<file path="config.mk">
export PLATFORM = ihp-sg13g2
export DESIGN_NAME = req_onehot_arbiter
export DESIGN_NICKNAME = d
export VERILOG_FILES = /design/src/rtl/req_onehot_arbiter.sv
export SDC_FILE = /design/constraint.sdc
export NUM_CORES = 1
export LEC_CHECK = 0
export BUFFER_PORTS_ARGS = -buffer_cell sg13g2_buf_2
export CORE_MARGIN = 30
export CORE_UTILIZATION = 30
export CTS_BUF_LIST = sg13g2_buf_4 sg13g2_buf_8
export DETAILED_ROUTE_END_ITERATION = 6
export HOLD_SLACK_MARGIN = 0.12
export SLEW_MARGIN = 25
export SYNTH_ARGS = -nofsm -noshare
export SYNTH_HDL_FRONTEND = slang
export SYNTH_SLANG_ARGS = --single-unit
</file>
<file path="constraint.sdc">
create_clock -name clk -period 0.8 [get_ports clk]
set_input_delay 0 -clock clk [delete_from_list [all_inputs] [get_ports clk]]
set_output_delay 0 -clock clk [all_outputs]
set_load 0.1 [all_outputs]
</file>
<file path="src/rtl/req_onehot_arbiter.sv">
// Request arbiter feeding the 4-to-2 encoder.
// Synchronised edge capture, one-hot grant out.
module req_onehot_arbiter #(
  parameter int SYNC_STAGES = 2,
  parameter bit RR_MODE     = 1'b0
) (
  input  logic       clk,
  input  logic       rst_n,
  input  logic [3:0] req_in,
  input  logic       out_ready,
  input  logic       ovr_clr,
  output logic       y3,
  output logic       y2,
  output logic       y1,
  output logic       y0,
  output logic       out_valid,
  output logic [3:0] pending,
  output logic [3:0] overrun
);

  typedef enum logic {IDLE, GRANT} state_t;

  state_t state_q, state_d;

  logic [SYNC_STAGES-1:0][3:0] sync_q;
  logic [3:0] prev_q;
  logic [3:0] pending_q;
  logic [3:0] overrun_q;
  logic [3:0] grant_q, grant_d;
  logic [1:0] last_q, last_d;

  logic [3:0] sync_o;
  logic [3:0] rise;
  logic       accept;
  logic [3:0] clr;
  logic [3:0] ovr_set;
  logic [1:0] sel_idx;
  logic [1:0] idx;
  logic       found;

  assign sync_o  = sync_q[SYNC_STAGES-1];
  assign rise    = sync_o & ~prev_q;
  assign accept  = (state_q == GRANT) & out_ready;
  assign clr     = accept ? grant_q : 4'b0000;
  assign ovr_set = rise & pending_q & ~clr;

  // Synchroniser chains and edge history
  always_ff @(posedge clk or negedge rst_n) begin
    if (!rst_n) begin
      sync_q <= '0;
      prev_q <= '0;
    end else begin
      sync_q <= {sync_q[SYNC_STAGES-2:0], req_in};
      prev_q <= sync_o;
    end
  end

  // Pending events: a new edge beats a same-cycle clear
  always_ff @(posedge clk or negedge rst_n) begin
    if (!rst_n) begin
      pending_q <= '0;
      overrun_q <= '0;
    end else begin
      pending_q <= (pending_q & ~clr) | rise;
      overrun_q <= (ovr_clr ? 4'b0000 : overrun_q) | ovr_set;
    end
  end

  // Line selection: fixed (highest wins) or round-robin
  always_comb begin
    sel_idx = '0;
    idx     = '0;
    found   = 1'b0;
    if (RR_MODE) begin
      for (int k = 1; k <= 4; k++) begin
        idx = last_q + 2'(k);
        if (!found && pending_q[idx]) begin
          sel_idx = idx;
          found   = 1'b1;
        end
      end
    end else begin
      for (int i = 0; i < 4; i++) begin
        if (pending_q[i]) sel_idx = 2'(i);
      end
    end
  end

  // Grant FSM state register
  always_ff @(posedge clk or negedge rst_n) begin
    if (!rst_n) begin
      state_q <= IDLE;
      grant_q <= '0;
      last_q  <= 2'd3;
    end else begin
      state_q <= state_d;
      grant_q <= grant_d;
      last_q  <= last_d;
    end
  end

  // Grant FSM next state: load in IDLE, hold until accept
  always_comb begin
    state_d = state_q;
    grant_d = grant_q;
    last_d  = last_q;
    unique case (state_q)
      IDLE: begin
        if (|pending_q) begin
          state_d = GRANT;
          grant_d = 4'b0001 << sel_idx;
          last_d  = sel_idx;
        end
      end
      GRANT: begin
        if (out_ready) begin
          state_d = IDLE;
          grant_d = '0;
        end
      end
      default: begin
        state_d = IDLE;
        grant_d = '0;
      end
    endcase
  end

  assign {y3, y2, y1, y0} = grant_q;
  assign out_valid        = (state_q == GRANT);
  assign pending          = pending_q;
  assign overrun          = overrun_q;

endmodule
</file>
==> key figures <==
Outcome
  – Status: finished clean

Floorplanning
  – Initial Util: about a third
  – Row Count: 19
  – Boundary Pins: 21
  – N_taps: 0
  – Die footprint: 18,100 sq um
  – Die height: about 130 um
  – Core Box Area: 5310 sq um
  – Width of the chip: 135 um

Timing
  – Final period util: 84.7%
  – Setup TNS: 0 ns
  – Fmax: 1480 MHz
  – Fin. max-slew vios: 0
  – Final hold violations: 0
  – Hold slack: 0.197 ns
  – Final WS setup: 0.123 ns
  – Max-fanout violation count: 0
  – Fin crit period: around 0.68 ns
  – Clk_skew: 0.00357 ns
  – Worst-Margin Slew: 0.220 ns
  – Slew margin rel.: between 90% and 100%
  – Setup Viol. Count Final: 0
  – RSZ-0062 raised after global routing: no

Setup path
  – Arrival @ worst endpoint: 0.76 ns
  – Register-to-Register Path Depth: 4
  – Worst EP required: 0.88 ns
  – Setup CP Type: reg2reg
  – CP Capture Type: register
  – Startpoint types: register
  – RR Endpoint: overrun[3]
  – Worst r2r src: out_valid
  – FF-to-FF setup slack: 0.12 ns
  – Crit Path Max Fanout: 7

Power and ir drop
  – Max VDD drop: 4.40 mV
  – Pwr dens: approximately 1300 nW/um^2
  – P_leak: 213 nW

Global routing
  – GRT overflow: 0
  – First-pass GRT wire length: between 4000 and 5000 um
  – Largest net degree at the start of global routing: 9
  – Total track usage: under 10%
  – Initial antenna violation count: 0
  – Vias in the first global route: 663

Layout
  – Area grow syn2layout: 24.7%
  – Antenna Cells: 0
  – Share of post-route cells with drive strength above 1: 40.7%
  – Fin nets: 115
  – Finished Layout Cells: 108
  – Util after Layout: roughly two fifths

Routing
  – Remaining DRCs: 0
  – Metal3 wire length: 1390 um
  – Metal4 routed WL: about 14 um
  – DRT Pass-1 Iters: 4
  – Top Metal Used: Metal4
  – Vias: 602
  – Routed WL per cell: ~26 um
  – First DRT Iteration DRCs: 38
  – Final ANT Viol Nets: 0
  – Wl on Metal2: 1390 um
  – Via-to-Cell Ratio: 5.57
  – Detailed Route WL: 2790 um

Synth
  – Post-synthesis mux area share: 0%
  – Main combinational cell family by area after synthesis: simple AND/OR/NAND/NOR gates
  – Synth Register Bits: 25
  – Compound-cell area share of the yosys netlist: 6.53%
  – Synth Flop Type: dfrbpq_1
  – Top-count cell post-synth: dfrbpq_1
  – Synth top cells by count: 25 x dfrbpq_1, 11 x nand2b_1, 6 x o21ai_1
  – Avg Inst Size Synth: 23.8 sq um
  – Gate Count Post-Synth: 70
  – Simple-Gate Fraction of Synth Area: 18.2%
  – Share of the synthesized area in the top cell type: around three quarters
  – Syn_nets: 78
  – Top cells by area, synth: dfrbpq_1 74%, nand2b_1 6.0%, o21ai_1 3.3%, nand2_2 2.6%, nand2_1 2.2%
  – Area share of xor/xnor cells in the synthesized design: 0%
  – Synth area leader: dfrbpq_1
  – Warnings, synthesis: 1
  – Mapped cell area: 1670 sq um
  – Sequential share of the synthesized area: 73.5%
  – Post-synthesis cell type count: 17

Clock tree
  – Clock root buffer: buf_4
  – CTS tree: built
  – Clock insertion delay at the later pin of the skew report: 0.19 ns
  – Clock sink total: 25
  – CTS Buf Count: 5
  – Setup bufs post-CTS: 0
  – Maximum clock path buffer count: 2
  – Clock-pin slew of the registers on the worst-case setup and hold paths: 0.05 ns
  – CTS H-tree lvls: 2

Min path
  – Hold endpoint: sync_o[0]
  – Hold path cells: 0
  – Hold Path Class: reg2reg
  – Hold Startpoint: sync_q[0]

Placement
  – DP Wirelength: approximately 2200 um
  – GPL Wtd Cong: 0.493
  – Placed cells: 93
  – PortBufs: 20
  – Place WS: 0.0912 ns

Flow run
  – Max Cap Viol: 0
==> cells in the final DEF (no fill, tap or decap), drive strengths merged <==
| master | instances |
|---|---|
| a21oi | 2 |
| a221oi | 1 |
| a22oi | 2 |
| buf | 29 |
| dfrbpq | 25 |
| dlygate4sd3 | 7 |
| inv | 4 |
| nand2 | 9 |
| nand2b | 12 |
| nand3 | 4 |
| nand3b | 1 |
| nor2 | 3 |
| nor2b | 2 |
| nor3 | 1 |
| o21ai | 6 |
==> power by group <==
group | internal, mW | switching, mW
Clock | 0.242 | 0.262
Combinational | 0.118 | 0.346
Sequential | 1.78 | 0.0528
==> how the worst max path moves through the flow <==
stage | start | to | slack [ns] | cells after the start
5_1_grt | out_valid | overrun[3] | 0.05 | 4
3_5_place_dp | out_valid | overrun[2] | 0.09 | 4
6_report | out_valid | overrun[3] | 0.12 | 4
2_1_floorplan | out_valid | overrun[2] | 0.02 | 4
3_3_place_gp | out_valid | overrun[2] | 0.13 | 4
4_1_cts | out_valid | overrun[3] | 0.08 | 4
==> registers in the layout (all words and copies together), names as in the netlist <==
signal     flops
grant_q        4
sync_q         4
out_valid      1
sync_o         4
pending        4
overrun        4
prev_q         4
==> area by class of cell <==
class                   instances  area, sq um
multi-input cells              43          412
inverters                       1         5.44
fillers                       338         3230
flip-flops and latches         25         1240
repair buffers                 31          330
clock inverters                 3         16.3
clock buffers                   5         72.6
==> logic make-up (layout without fill, tap and decap cells) <==
| kind of cell | after synthesis | in the layout |
|---|---|---|
| AOI/OAI and AO/OA | 11 | 11 |
| buffers and inverters | 2 | 40 |
| DFF | 25 | 25 |
| and+or+nand+nor | 32 | 32 |
==> critical path, stage by stage (launching register included) <==
cell      delay (ns)
dfrbpq_2        0.23
buf_2           0.12
nand3_1         0.10
nand2_2         0.06
o21ai_1         0.06
==> stage by stage <==
stage / power, mW / cell area (sq um)
after floorplan: 2.19 / 1680
after global placement: 2.30 / 1870
after detailed placement: 2.31 / 1870
after CTS: 2.83 / 2080
after global routing: 2.90 / 2080
final: 2.80 / 2080
==> routing by layer <==
metal | vias to the layer above | global-route usage, %
Metal2 | 269 | 4.97
Metal3 | 2 | 4.21
Metal1 | 331 | -
Metal5 | - | 0
Metal4 | 0 | 0
==> timing repair <==
action / CTS / global route
endpoints found under the hold margin: 19 / 0
hold buffers: 7 / 0
endpoints found under the setup margin: 0 / 1
resized for setup: 0 / 1
Note: power is estimated with default switching activity, not from simulation.
